===== config.mk =====
export PLATFORM = asap7
export DESIGN_NAME = syn_lb_master
export DESIGN_NICKNAME = d
export VERILOG_FILES = /design/src/rtl/syn_lb_master.sv
export SDC_FILE = /design/constraint.sdc
export NUM_CORES = 1
export LEC_CHECK = 0
export BUFFER_PORTS_ARGS = -buffer_cell BUFx4_ASAP7_75t_R
export CAP_MARGIN = 20
export CORE_ASPECT_RATIO = 0.75
export CORE_MARGIN = 2
export CORE_UTILIZATION = 54
export CORNER = TC
export CTS_BUF_LIST = BUFx8_ASAP7_75t_R BUFx16f_ASAP7_75t_R
export DETAILED_ROUTE_END_ITERATION = 7
export GPL_TIMING_DRIVEN = 0
export PLACE_DENSITY = 0.88
export SLEW_MARGIN = 0
export SYNTH_ARGS = -nofsm -noshare
export SYNTH_HDL_FRONTEND = slang
export SYNTH_SLANG_ARGS = --single-unit

===== constraint.sdc =====
# times in ps, capacitances in fF
create_clock -name clk_ir -period 490 [get_ports clk_ir]
set_clock_uncertainty 20 [all_clocks]
set_input_delay 49 -clock clk_ir [delete_from_list [all_inputs] [get_ports clk_ir]]
set_output_delay 49 -clock clk_ir [all_outputs]
set_load 1 [all_outputs]

===== src/rtl/syn_lb_master.sv =====
// Local-bus initiator: turns a command stream into single LB read/write transactions, one outstanding, with a response watchdog.
// Optional statistics counters are built only when SYN_LB_MASTER_STATS_EN is defined.
module syn_lb_master #(
    parameter int P_LB_DATA_W   = 32,
    parameter int P_LB_ADDR_W   = 12,
    parameter int P_TIMEOUT_W   = 8,
    parameter int P_TIMEOUT_VAL = 200
) (
    input  logic                   clk_ir,
    input  logic                   rst_il,
    input  logic                   cmd_valid,
    output logic                   cmd_ready,
    input  logic                   cmd_wr,
    input  logic [P_LB_ADDR_W-1:0] cmd_addr,
    input  logic [P_LB_DATA_W-1:0] cmd_wdata,
    output logic                   rsp_valid,
    output logic [P_LB_DATA_W-1:0] rsp_rdata,
    output logic                   rsp_err,
    output logic                   lb_wr_en,
    output logic                   lb_rd_en,
    output logic [P_LB_ADDR_W-1:0] lb_addr,
    output logic [P_LB_DATA_W-1:0] lb_wr_data,
    input  logic                   lb_wr_valid,
    input  logic                   lb_rd_valid,
    input  logic [P_LB_DATA_W-1:0] lb_rd_data,
    output logic                   busy,
    output logic [15:0]            stat_txn_cnt,
    output logic [15:0]            stat_tout_cnt
);

    typedef enum logic [1:0] {
        ST_IDLE,
        ST_REQ,
        ST_WAIT,
        ST_RSP
    } state_t;

    localparam logic [P_TIMEOUT_W-1:0] TOUT_LAST = P_TIMEOUT_W'(P_TIMEOUT_VAL - 1);

    state_t                  state_reg, state_next;
    logic [P_TIMEOUT_W-1:0]  wd_reg, wd_next;
    logic                    is_wr_reg, is_wr_next;
    logic                    cmd_ready_reg, cmd_ready_next;
    logic                    wr_en_reg, wr_en_next;
    logic                    rd_en_reg, rd_en_next;
    logic [P_LB_ADDR_W-1:0]  addr_reg, addr_next;
    logic [P_LB_DATA_W-1:0]  wdata_reg, wdata_next;
    logic                    rsp_valid_reg, rsp_valid_next;
    logic [P_LB_DATA_W-1:0]  rdata_reg, rdata_next;
    logic                    err_reg, err_next;
    logic                    match_valid;

    // Only the acknowledge that matches the issued transaction type counts.
    assign match_valid = is_wr_reg ? lb_wr_valid : lb_rd_valid;

    always_ff @(posedge clk_ir or negedge rst_il) begin
        if (!rst_il) begin
            state_reg     <= ST_IDLE;
            wd_reg        <= '0;
            is_wr_reg     <= 1'b0;
            cmd_ready_reg <= 1'b1;
            wr_en_reg     <= 1'b0;
            rd_en_reg     <= 1'b0;
            addr_reg      <= '0;
            wdata_reg     <= '0;
            rsp_valid_reg <= 1'b0;
            rdata_reg     <= '0;
            err_reg       <= 1'b0;
        end else begin
            state_reg     <= state_next;
            wd_reg        <= wd_next;
            is_wr_reg     <= is_wr_next;
            cmd_ready_reg <= cmd_ready_next;
            wr_en_reg     <= wr_en_next;
            rd_en_reg     <= rd_en_next;
            addr_reg      <= addr_next;
            wdata_reg     <= wdata_next;
            rsp_valid_reg <= rsp_valid_next;
            rdata_reg     <= rdata_next;
            err_reg       <= err_next;
        end
    end

    always_comb begin
        state_next     = state_reg;
        wd_next        = wd_reg;
        is_wr_next     = is_wr_reg;
        cmd_ready_next = cmd_ready_reg;
        wr_en_next     = 1'b0;
        rd_en_next     = 1'b0;
        addr_next      = addr_reg;
        wdata_next     = wdata_reg;
        rsp_valid_next = 1'b0;
        rdata_next     = rdata_reg;
        err_next       = err_reg;

        case (state_reg)
            ST_IDLE: begin
                if (cmd_valid) begin
                    is_wr_next     = cmd_wr;
                    addr_next      = cmd_addr;
                    wdata_next     = cmd_wdata;
                    wr_en_next     = cmd_wr;
                    rd_en_next     = !cmd_wr;
                    cmd_ready_next = 1'b0;
                    state_next     = ST_REQ;
                end
            end
            ST_REQ: begin
                wd_next = '0;
                // A zero-latency responder acknowledges alongside the strobe.
                if (match_valid) begin
                    rdata_next     = is_wr_reg ? '0 : lb_rd_data;
                    err_next       = 1'b0;
                    rsp_valid_next = 1'b1;
                    state_next     = ST_RSP;
                end else begin
                    state_next = ST_WAIT;
                end
            end
            ST_WAIT: begin
                wd_next = wd_reg + P_TIMEOUT_W'(1);
                if (match_valid) begin
                    rdata_next     = is_wr_reg ? '0 : lb_rd_data;
                    err_next       = 1'b0;
                    rsp_valid_next = 1'b1;
                    state_next     = ST_RSP;
                end else if (wd_reg == TOUT_LAST) begin
                    rdata_next     = '0;
                    err_next       = 1'b1;
                    rsp_valid_next = 1'b1;
                    state_next     = ST_RSP;
                end
            end
            ST_RSP: begin
                cmd_ready_next = 1'b1;
                state_next     = ST_IDLE;
            end
            default: begin
                cmd_ready_next = 1'b1;
                state_next     = ST_IDLE;
            end
        endcase
    end

    assign cmd_ready  = cmd_ready_reg;
    assign lb_wr_en   = wr_en_reg;
    assign lb_rd_en   = rd_en_reg;
    assign lb_addr    = addr_reg;
    assign lb_wr_data = wdata_reg;
    assign rsp_valid  = rsp_valid_reg;
    assign rsp_rdata  = rdata_reg;
    assign rsp_err    = err_reg;
    assign busy       = (state_reg != ST_IDLE);

`ifdef SYN_LB_MASTER_STATS_EN
    logic [15:0] txn_cnt_reg;
    logic [15:0] tout_cnt_reg;

    // Both counters saturate rather than wrap.
    always_ff @(posedge clk_ir or negedge rst_il) begin
        if (!rst_il) begin
            txn_cnt_reg  <= '0;
            tout_cnt_reg <= '0;
        end else if (rsp_valid_reg) begin
            if (txn_cnt_reg != 16'hFFFF) begin
                txn_cnt_reg <= txn_cnt_reg + 16'd1;
            end
            if (err_reg && (tout_cnt_reg != 16'hFFFF)) begin
                tout_cnt_reg <= tout_cnt_reg + 16'd1;
            end
        end
    end

    assign stat_txn_cnt  = txn_cnt_reg;
    assign stat_tout_cnt = tout_cnt_reg;
`else
    assign stat_txn_cnt  = '0;
    assign stat_tout_cnt = '0;
`endif

endmodule


[After elaboration in Yosys (flattened, before gate mapping)]
Cells that the tools add are included.
Word-level totals
  flip-flop bits (word level): 92
  input port bits: 82
  output and inout port bits: 114
  logic and storage cells: 54
Operators by class
  $add $sub $neg: 1
  equality and inequality tests: 7
  mux-type cells: 26
  reduce and logical (&&, ||, !) cells: 9
Operators by type and width (count)
  $mux W32: 4
  $pmux W32 S2: 1
  $pmux W8 S2: 1
  $mux W1: 13
  $add A8 B1 Y8 const B: 1
  $eq A8 B8 Y1 const B: 1
  $pmux W2 S4: 1
  $mux W2: 3
  $pmux W1 S2: 3
  $reduce_and A2 Y1: 3
  $reduce_bool A2 Y1: 3
  $eq A2 B2 Y1 const B: 2
  $ne A2 B2 Y1 const B: 2
  $ne A3 B3 Y1 const B: 1
  $reduce_and A3 Y1: 1
  $eq A2 B1 Y1 const B: 1
  $logic_not A2 Y1: 1
  $logic_not A1 Y1: 1

[Longest topological paths before layout]
Gate-level depths: netlist of the first run.
  word-level depth: 4
  depth in mapped cells: 6
  gate-level depth less buffers: 4

[Worst setup path before layout of the first run]
No wires, ideal clock.
  kind: register to register
  from: register wd_reg[1]
  to: register rdata_reg[11], in the netlist rsp_rdata[11]
  setup time: 20.9 ps
  arrival: 243.2 ps
  required time: 449.1 ps
  path slack: 205.9 ps
  stages on the path, launching flop included: 6
  buffers on the path: 1
  clock period less this slack: 284.1 ps
  path through: DFFASRHQNx1 NOR3x2 AND5x2 AO32x2 BUFx6f AO32x2
On the way
  word-level cells in the longest chain between the ends: 3
RTL lines
  start, declared: RTL line 41  | logic [P_TIMEOUT_W-1:0] wd_reg, wd_next;
  start signal, assigned: RTL line 71  | wd_reg <= wd_next;
  $eq A8 B8 Y1: RTL line 128  | end else if (wd_reg == TOUT_LAST) begin
  $ne A3 B3 Y1 (no line)
  $reduce_and A3 Y1 (no line)
  end signal, assigned: RTL line 79  | rdata_reg <= rdata_next;
  end, declared: RTL line 49  | logic [P_LB_DATA_W-1:0] rdata_reg, rdata_next;
No other way between the ends.
A chain may end at the register's enable or synchronous reset.

[Final worst setup path of the first run]
Ends and elaborated chain as after synthesis.

==> metrics, run 1 <==
post_cts resized=0; Worst Path Required=505 ps; power per cell area=11880 nW/um^2; fin nets=797; Sum Neg Setup Slack=0 ps; average size of a mapped cell=~0.15 sq um; 1st-iter DRT viols=133; cts hold-fix bufs=1; CP peak stage delay=86 ps; initial core utilization=0.5619; Area contributors post-synth=DFFASRHQNx1 57%, AO21x1 7.3%, INVx1 6.8%; vias in the first global route=4605; Post-CTS Setup Repair Bufs=0; Total GRT Usage=0.08880; Filler Cells Inserted=slightly below 500; Routed WL=1599 um; proportion of netlist area held by the largest area contributor=0.5733; synthesized cell area=60.83 sq um; final slew viol count=0; critical path endpoint category=flop; final cell count without fillers=785; Final ANT Viol Nets=0; Commonest cells post-synth=95 x INVx1, 92 x DFFASRHQNx1, 51 x AO21x1; ANT cells=0; delay-heaviest family, CP=flip-flops; most frequent cell after synthesis=INVx1; unrepaired setup endpoints after global routing=no; Vias=approximately 4800; Num CTS Buffers=9; CP Launch Type=flop; leakage=66.05 nW; FFs w/ async S/R, synth=1.000; Clock Latency Late Sink=54 ps; H-tree Lvls=3; Worst slew margin=0.2042; Hold Crit Class=input port to async pin; port bufs=163; Ys Warns=1; CTS tree=built; placed cell count=769; core area=108.3 sq um; final period utilization=0.6263; crit-path cells=NOR3x2 -> AND5x2 -> AOI22x1 -> BUFx2 -> AO32x2; number of synthesized register bits=92; final worst slack=183.1 ps; Ports=around 200; area leader, netlist=DFFASRHQNx1; Critical Path Slowest Stage Cell=DFFASRHQNx1; Layout area overhead=42.86%; max cap viols=0; die area=214.4 sq um; Post-DP HPWL=1318 um; Residual DRC=0; Seq/Total Area, Yosys=0.5733; Slew @ Worst Pin=254.7 ps; Root Driver=BUFx8; fraction of layout cells with a size suffix above 1=0.4103; DIE HEIGHT=13.19 um; Worst-path clk slew=17 ps; Final min period=306.9 ps; CP max FO=10; drt first pass iters=4; Util after Layout=0.8027; Final Hold Vio Count=0; largest net degree at the start of global routing=between 90 and 100; DIE WIDTH=between 15 and 20 um; Setup-failing EPs final=0; Clock Sinks=92; Placer Congestion=approximately 0.57; global route overflow=0; status=finished, final reports clean; max frequency=3.259 GHz; worst path buffer plus inverter count=1; VDD IR max=about 3500 uV; maximum root-to-sink buffer count=2; DR vias/cell=6.154; first-pass GRT wire length=2431 um; Rows=33; Syn Inst Count=roughly 420; kind of critical path=flop to flop; Arr. time, crit path=322 ps; Register-to-Register Path Depth=5; count of cell types in the netlist=28; Synth Flop Type=DFFASRHQNx1; post-place setup slack=185.5 ps; average routed wire per standard cell=roughly 2.0 um; Worst path depth=5
==> through the flow <==
step                      cell area (sq um)  hold slack, ps  power, mW
final                                 86.90           2.295      1.033
after detailed placement              84.72           39.91     0.8902
after CTS                             86.90           4.623      1.036
after floorplan                       66.16           2.332     0.6768
after global placement                84.72           40.59     0.8799
after global routing                  86.90           2.739      1.072
==> where the power goes <==
part / leakage (nW) / total (mW) / switching [mW] / internal [mW]
combinational: 48.3 / 0.519 / 0.235 / 0.284
sequential: 15.0 / 0.367 / 0.0368 / 0.330
clock: 2.75 / 0.147 / 0.0737 / 0.0730
==> worst paths after layout <==
check,from,to,slack (ps)
max,wd_reg[1]$_DFFE_PN0P_,rsp_rdata[11]$_DFFE_PN0P_,183
min,rst_il,rsp_rdata[8]$_DFFE_PN0P_,2
max reg2reg,wd_reg[1]$_DFFE_PN0P_,rsp_rdata[11]$_DFFE_PN0P_,183
min reg2reg,rsp_err$_DFFE_PN0P_,rsp_err$_DFFE_PN0P_,41
max in group asynchronous,rst_il,cmd_ready$_DFFE_PN1P_,317
min in group clk_ir,lb_rd_data[19],rsp_rdata[19]$_DFFE_PN0P_,6
==> routing by layer <==
metal	part of all wire	track usage	routed length, um	vias up
M1	-	-	-	1778
M2	0.31	0.1719	495	2472
M3	0.44	0.1647	697	451
M4	0.17	0.06391	278	128
M5	0.080	0.04046	128	2
M6	0	0	0	0
M7	0	0	0	-
==> kinds of logic after synthesis <==
family,after synthesis,synth area share
buffers and inverters,149,0.1378
AO/OA/AOI/OAI,98,0.1644
flip-flops,92,0.5733
AND/OR/NAND/NOR,75,0.1177
XOR/XNOR,2,0.005273
other,2,0.001438
==> cell type report <==
| type | instances | area [sq um] | share of cell area |
|---|---|---|---|
| Multi-Input combinational cell | 175 | 17.48 | 0.2012 |
| Clock buffer | 10 | 1.750 | 0.02013 |
| Tie cell | 124 | 5.424 | 0.06242 |
| Inverter | 95 | 4.155 | 0.04782 |
| Tap cell | 66 | 1.925 | 0.02215 |
| Clock inverter | 5 | 0.3499 | 0.004027 |
| Timing Repair Buffer | 164 | 16.71 | 0.1923 |
| Sequential cell | 92 | 34.88 | 0.4013 |
| Buffer | 54 | 4.228 | 0.04866 |
==> cell usage in the layout, fill, tap and decap left out, types with 2 or more instances in the layout <==
| cell | n |
|---|---|
| INVx1 | 96 |
| NAND2x1 | 4 |
| OR4x1 | 2 |
| BUFx4 | 163 |
| AND3x1 | 8 |
| OA21x2 | 5 |
| OR5x1 | 2 |
| TIELOx1 | 32 |
| BUFx2 | 51 |
| AND2x2 | 46 |
| OAI21x1 | 2 |
| AO32x1 | 32 |
| INVx2 | 2 |
| BUFx8 | 10 |
| DFFASRHQNx1 | 92 |
| NOR2x1 | 3 |
| AO21x1 | 51 |
| AOI22x1 | 2 |
| AO32x2 | 3 |
| TIEHIx1 | 92 |
| OR3x1 | 5 |
| OA211x2 | 2 |
| BUFx6f | 4 |
Note: power is estimated with default switching activity, not from simulation.
==> run 2: changes to the inputs <==
- CORE_UTILIZATION: 54 -> 50
- PLACE_DENSITY: 0.88 -> 0.82
- clock period: 490 -> 320 ps (I/O delays scaled with it)
==> run 2 against run 1 <==
Against the previous run: the run now ends with hold timing unresolved; global-route usage increased by 0.23 points; final cell count increased by 7.9%; sequential share of layout area decreased by 2.0 points; clock power increased by 54%; die area increased by 5.8%; worst hold slack got worse by 5.7 ps; register-to-register slack got worse by 170 ps; critical path depth unchanged; setup slack got worse by 170 ps; via count increased by 7.7%; count of clock-buffer cells in the layout decreased by 1; design area increased by 5.3%; largest cell class unchanged; largest power group unchanged.
==> metrics, run 2 (synthesized netlist as in run 1, its figures left out) <==
r2r endpoint=rsp_rdata[30]$_DFFE_PN0P_ (was rsp_rdata[11]$_DFFE_PN0P_); core area=116.0 sq um (was 108.3 sq um); Post-DP HPWL=1322 um (was 1318 um); Sum Neg Setup Slack=0 ps (unchanged); post-place setup slack=17.38 ps (was 185.5 ps); DIE HEIGHT=13.55 um (was 13.19 um); VDD IR max=5235 uV (was 3544 uV); max cap viols=0 (unchanged); Placer Congestion=0.5615 (was 0.5682); final hold slack=-3.445 ps (was 2.295 ps); Critical Path Slowest Stage Cell=DFFASRHQNx1 (unchanged); final slew viol count=0 (unchanged); cts hold-fix bufs=49 (was 1); critical path endpoint category=flop (unchanged); Clock Sinks=92 (unchanged); die area=226.8 sq um (was 214.4 sq um); maximum root-to-sink buffer count=2 (unchanged); Final Hold Vio Count=2 (was 0); leakage=70.04 nW (was 66.05 nW); fin nets=856 (was 797); failing checks=hold timing; Worst slew margin=0.1869 (was 0.2042); port bufs=163 (unchanged); Hold Crit Class=input port to async pin (unchanged); CP max FO=10 (unchanged); Setup-failing EPs final=0 (unchanged); Worst-path clk slew=19 ps (was 17 ps); Ports=196 (unchanged); post_cts resized=0 (unchanged); Register-to-Register Path Depth=5 (unchanged); Residual DRC=0 (unchanged); initial core utilization=0.5244 (was 0.5619); Post-CTS Setup Repair Bufs=0 (unchanged); Vias=5204 (was 4831); largest net degree at the start of global routing=93 (unchanged); Layout area overhead=50.38% (was 42.86%); CP Launch Type=flop (unchanged); vias in the first global route=4858 (was 4605); delay-heaviest family, CP=buffers and inverters (was flip-flops); DIE WIDTH=16.74 um (was 16.26 um); Rows=34 (was 33); power per cell area=17500 nW/um^2 (was 11880 nW/um^2); area post-placement=84.78 sq um (was 84.72 sq um); fraction of layout cells with a size suffix above 1=0.4544 (was 0.4103); Final min period=309.7 ps (was 306.9 ps); Slew @ Worst Pin=260.2 ps (was 254.7 ps); Total GRT Usage=0.09105 (was 0.08880); drt first pass iters=4 (unchanged); ANT cells=0 (unchanged); most frequent cells in the layout=163 x BUFx4, 110 x BUFx2, 97 x INVx1 (was 163 x BUFx4, 96 x INVx1, 92 x DFFASRHQNx1, 92 x TIEHIx1); R2R Setup Slk=10 ps (was 183 ps); crit-path cells=INVx1 -> AND2x2 -> AOI22x1 -> BUFx2 -> AO32x1 (was NOR3x2 -> AND5x2 -> AOI22x1 -> BUFx2 -> AO32x2); unrepaired setup endpoints after global routing=no (unchanged); kind of critical path=flop to flop (unchanged); Final ANT Viol Nets=0 (unchanged); commonest non-fill, non-tap cell in the layout=BUFx4 (unchanged); first-pass GRT wire length=2624 um (was 2431 um); CTS tree=built (unchanged); Routed WL=1742 um (was 1599 um); Root Driver=BUFx8 (unchanged); Power Total=1.601 mW (was 1.033 mW); r2r startpoint=state_reg[1]$_DFFE_PN0P_ (was wd_reg[1]$_DFFE_PN0P_); Num CTS Buffers=9 (unchanged); final period utilization=0.9679 (was 0.6263); H-tree Lvls=3 (unchanged); 1st-iter DRT viols=117 (was 133); max frequency=3.229 GHz (was 3.259 GHz); worst path buffer plus inverter count=2 (was 1); Arr. time, crit path=326 ps (was 322 ps); global route overflow=0 (unchanged); average routed wire per standard cell=2.057 um (was 2.037 um); CP peak stage delay=80 ps (was 86 ps); status=complete, but fails checks (was finished, final reports clean); Worst Path Required=336 ps (was 505 ps); final worst slack=10.26 ps (was 183.1 ps); design area=91.47 sq um (was 86.90 sq um); Clock Latency Late Sink=55 ps (was 54 ps); DR vias/cell=6.144 (was 6.154)
-- run 2: through the flow --
stage	utilization	cells
after floorplan	-	540
after global placement	0.7309	771
after detailed placement	0.7309	771
after CTS	0.7817	836
after global routing	0.7886	847
final	0.7886	847
-- run 2: worst max-delay path by stage --
| stage | start | to | cells after the start |
|---|---|---|---|
| after floorplan | wd_reg[1]$_DFFE_PN0P_ | rsp_rdata[11]$_DFFE_PN0P_ | 5 |
| after global placement | wd_reg[1]$_DFFE_PN0P_ | rsp_rdata[11]$_DFFE_PN0P_ | 5 |
| after detailed placement | state_reg[1]$_DFFE_PN0P_ | rsp_rdata[24]$_DFFE_PN0P_ | 5 |
| after CTS | state_reg[1]$_DFFE_PN0P_ | rsp_rdata[24]$_DFFE_PN0P_ | 5 |
| after global routing | state_reg[1]$_DFFE_PN0P_ | rsp_rdata[16]$_DFFE_PN0P_ | 5 |
| final | state_reg[1]$_DFFE_PN0P_ | rsp_rdata[30]$_DFFE_PN0P_ | 5 |
-- run 2: cell type report --
class | instances | area (sq um)
Sequential cell | 92 | 34.88
Clock buffer | 9 | 1.575
Buffer | 54 | 4.228
Tie cell | 124 | 5.424
Fill cell | 554 | 24.52
Timing Repair Buffer | 223 | 21.01
Inverter | 95 | 4.155
Clock inverter | 7 | 0.7436
Multi-Input combinational cell | 175 | 17.48
Tap cell | 68 | 1.983
-- run 2: report_power, final --
group          internal (mW)  switching (mW)
logic                  0.443           0.369
registers              0.505          0.0574
clock network          0.105           0.120
total                   1.05           0.547
-- run 2: per-layer routing --
layer / vias to the layer above / track usage / wire length (um)
M3: 520 / 0.1815 / 809
M1: 1896 / - / -
M6: 0 / 0 / 0
M5: 2 / 0.03848 / 134
M2: 2656 / 0.1764 / 522
M4: 130 / 0.05254 / 275
M7: - / 0 / 0
==> run 3: changes to the inputs <==
- CORE_ASPECT_RATIO: 0.75 -> default
==> run 3 against run 2 <==
Against the previous run: the run still ends with hold timing unresolved; largest power group unchanged; critical path depth stayed put; combinational power hardly changed; first-iteration DRC count rose by 24%; non-clock buffer count fell by 5; power barely moved.
==> metrics, run 3 (synthesized netlist as in run 1, its figures left out) <==
register area=34.88 sq um (unchanged); Layout area overhead=50.12% (was 50.38%); H-tree Lvls=3 (unchanged); Arr. time, crit path=324 ps (was 326 ps); Worst-path clk slew=17 ps (was 19 ps); ANT cells=0 (unchanged); Root Driver=BUFx8 (unchanged); average routed wire per standard cell=2.000 um (was 2.057 um); Filler Cells Inserted=527 (was 554); DIE HEIGHT=15.03 um (was 13.55 um); VDD IR max=9823 uV (was 5235 uV); Rows=40 (was 34); global route overflow=0 (unchanged); leakage=69.95 nW (was 70.04 nW); WL M3=788 um (was 809 um); initial core utilization=0.5138 (was 0.5244); port bufs=163 (unchanged); DR vias/cell=5.970 (was 6.144); Routed WL=1706 um (was 1742 um); Num CTS Buffers=9 (unchanged); Vias=5092 (was 5204); Final min period=308.1 ps (was 309.7 ps); DR WL M4=207 um (was 275 um); Placer Congestion=0.5529 (was 0.5615); Residual DRC=0 (unchanged); max cap viols=0 (unchanged); power per cell area=17540 nW/um^2 (was 17500 nW/um^2); Ports=196 (unchanged); maximum root-to-sink buffer count=2 (unchanged); multi-input logic area=17.48 sq um (unchanged); largest net degree at the start of global routing=93 (unchanged); CP max FO=10 (unchanged); Post-DP HPWL=1314 um (was 1322 um); core area=118.4 sq um (was 116.0 sq um); DIE WIDTH=15.03 um (was 16.74 um); die area=225.9 sq um (was 226.8 sq um); Hold Crit Class=input port to async pin (unchanged); unrepaired setup endpoints after global routing=no (unchanged); Setup-failing EPs final=0 (unchanged); vias in the first global route=4893 (was 4858); 1st-iter DRT viols=145 (was 117); Clock Sinks=92 (unchanged); CP Launch Type=flop (unchanged); Worst slew margin=0.1259 (was 0.1869); kind of critical path=flop to flop (unchanged); status=complete, but fails checks (unchanged); Final Hold Vio Count=4 (was 2); fin nets=851 (was 856); Clock Latency Late Sink=54 ps (was 55 ps); final slew viol count=0 (unchanged); post_cts resized=0 (unchanged); DR top layer=M7; drt first pass iters=3 (was 4); max frequency=3.246 GHz (was 3.229 GHz); design area=91.31 sq um (was 91.47 sq um); CTS tree=built (unchanged); Sum Neg Setup Slack=0 ps (unchanged); failing checks=hold timing (unchanged); final hold slack=-2.100 ps (was -3.445 ps); final period utilization=0.9627 (was 0.9679); Worst Path Required=336 ps (about the same); critical path endpoint category=flop (unchanged); Total GRT Usage=0.08760 (was 0.09105); area post-placement=85.13 sq um (was 84.78 sq um); most frequent cells in the layout=163 x BUFx4, 104 x BUFx2, 96 x INVx1 (was 163 x BUFx4, 110 x BUFx2, 97 x INVx1); Slew @ Worst Pin=279.7 ps (was 260.2 ps); DRT M2 WL=553 um (was 522 um); first-pass GRT wire length=2571 um (was 2624 um); Final ANT Viol Nets=0 (unchanged); commonest non-fill, non-tap cell in the layout=BUFx4 (unchanged); fraction of layout cells with a size suffix above 1=0.4515 (was 0.4544)
==> run 3: cell count changes in the layout (fill, tap and decap cells not counted) <==
| cell | delta |
|---|---|
| BUFx8 | +1 |
| INVx4 | -1 |
| BUFx2 | -6 |
| INVx1 | -1 |
| INVx5 | +1 |
| BUFx6f | +1 |
| CKINVDCx6p67 | -1 |
| INVx3 | -1 |
| INVx2 | +1 |
==> run 3: final cells by class <==
cell class                 instances  share of cell area
inverter                          95             0.04551
tie                              124             0.05940
clock inverter                     5            0.003832
buffer                            54             0.04630
clock buffer                      10             0.01916
multi-input combinational        175              0.1914
sequential                        92              0.3819
tap                               80             0.02555
timing repair buffer             218              0.2269
==> run 3: per-layer routing <==
| layer | track usage | vias to the layer above |
|---|---|---|
| M7 | 0.002264 | - |
| M6 | 0 | 2 |
| M5 | 0.04829 | 2 |
| M4 | 0.03723 | 125 |
| M3 | 0.1698 | 442 |
| M2 | 0.1764 | 2636 |
| M1 | - | 1885 |
==> run 3: through the flow <==
step | hold slack (ps) | total power [mW] | std cells | util | setup slack [ps]
after floorplan | -14.67 | 1.036 | 540 | - | 35.90
after global placement | 33.00 | 1.351 | 783 | 0.7191 | 16.34
after detailed placement | 33.17 | 1.367 | 783 | 0.7191 | 13.58
after CTS | 0.05521 | 1.600 | 836 | 0.7602 | 12.46
after global routing | 0.01690 | 1.664 | 853 | 0.7713 | 4.206
final | -2.100 | 1.602 | 853 | 0.7713 | 11.92
==> run 3: path summary, 6_finish.rpt <==
kind / from / end / slack (ps) / depth (start not counted)
worst max-delay path: is_wr_reg$_DFFE_PN0P_ / rsp_rdata[11]$_DFFE_PN0P_ / 12 / 5
worst min-delay path: rst_il / rsp_rdata[29]$_DFFE_PN0P_ / -2 / 2
worst max register to register: is_wr_reg$_DFFE_PN0P_ / rsp_rdata[11]$_DFFE_PN0P_ / 12 / 5
worst min register to register: rsp_err$_DFFE_PN0P_ / rsp_err$_DFFE_PN0P_ / 41 / 1
max in group asynchronous: rst_il / cmd_ready$_DFFE_PN1P_ / 143 / 2
min in group clk_ir: cmd_wdata[23] / lb_wr_data[23]$_DFFE_PN0P_ / 1 / 3
==> run 3: repair_timing <==
item,CTS,global route
hold buffers,38,16
setup endpoints to repair,0,3
setup buffers,0,1
hold endpoints to repair,38,17
==> run 3: report_power, final <==
| group | switching (mW) | total (mW) | internal [mW] |
|---|---|---|---|
| registers | 0.0540 | 0.559 | 0.505 |
| clock network | 0.115 | 0.227 | 0.112 |
| logic | 0.370 | 0.815 | 0.445 |
| total | 0.539 | 1.60 | 1.06 |
==> run 3: worst max-delay path, stage by stage, from the launching register on <==
cell	delay (ps)
DFFASRHQNx1	85
AND2x2	35
AO21x1	35
AOI22x1	38
BUFx2	40
AO32x2	34
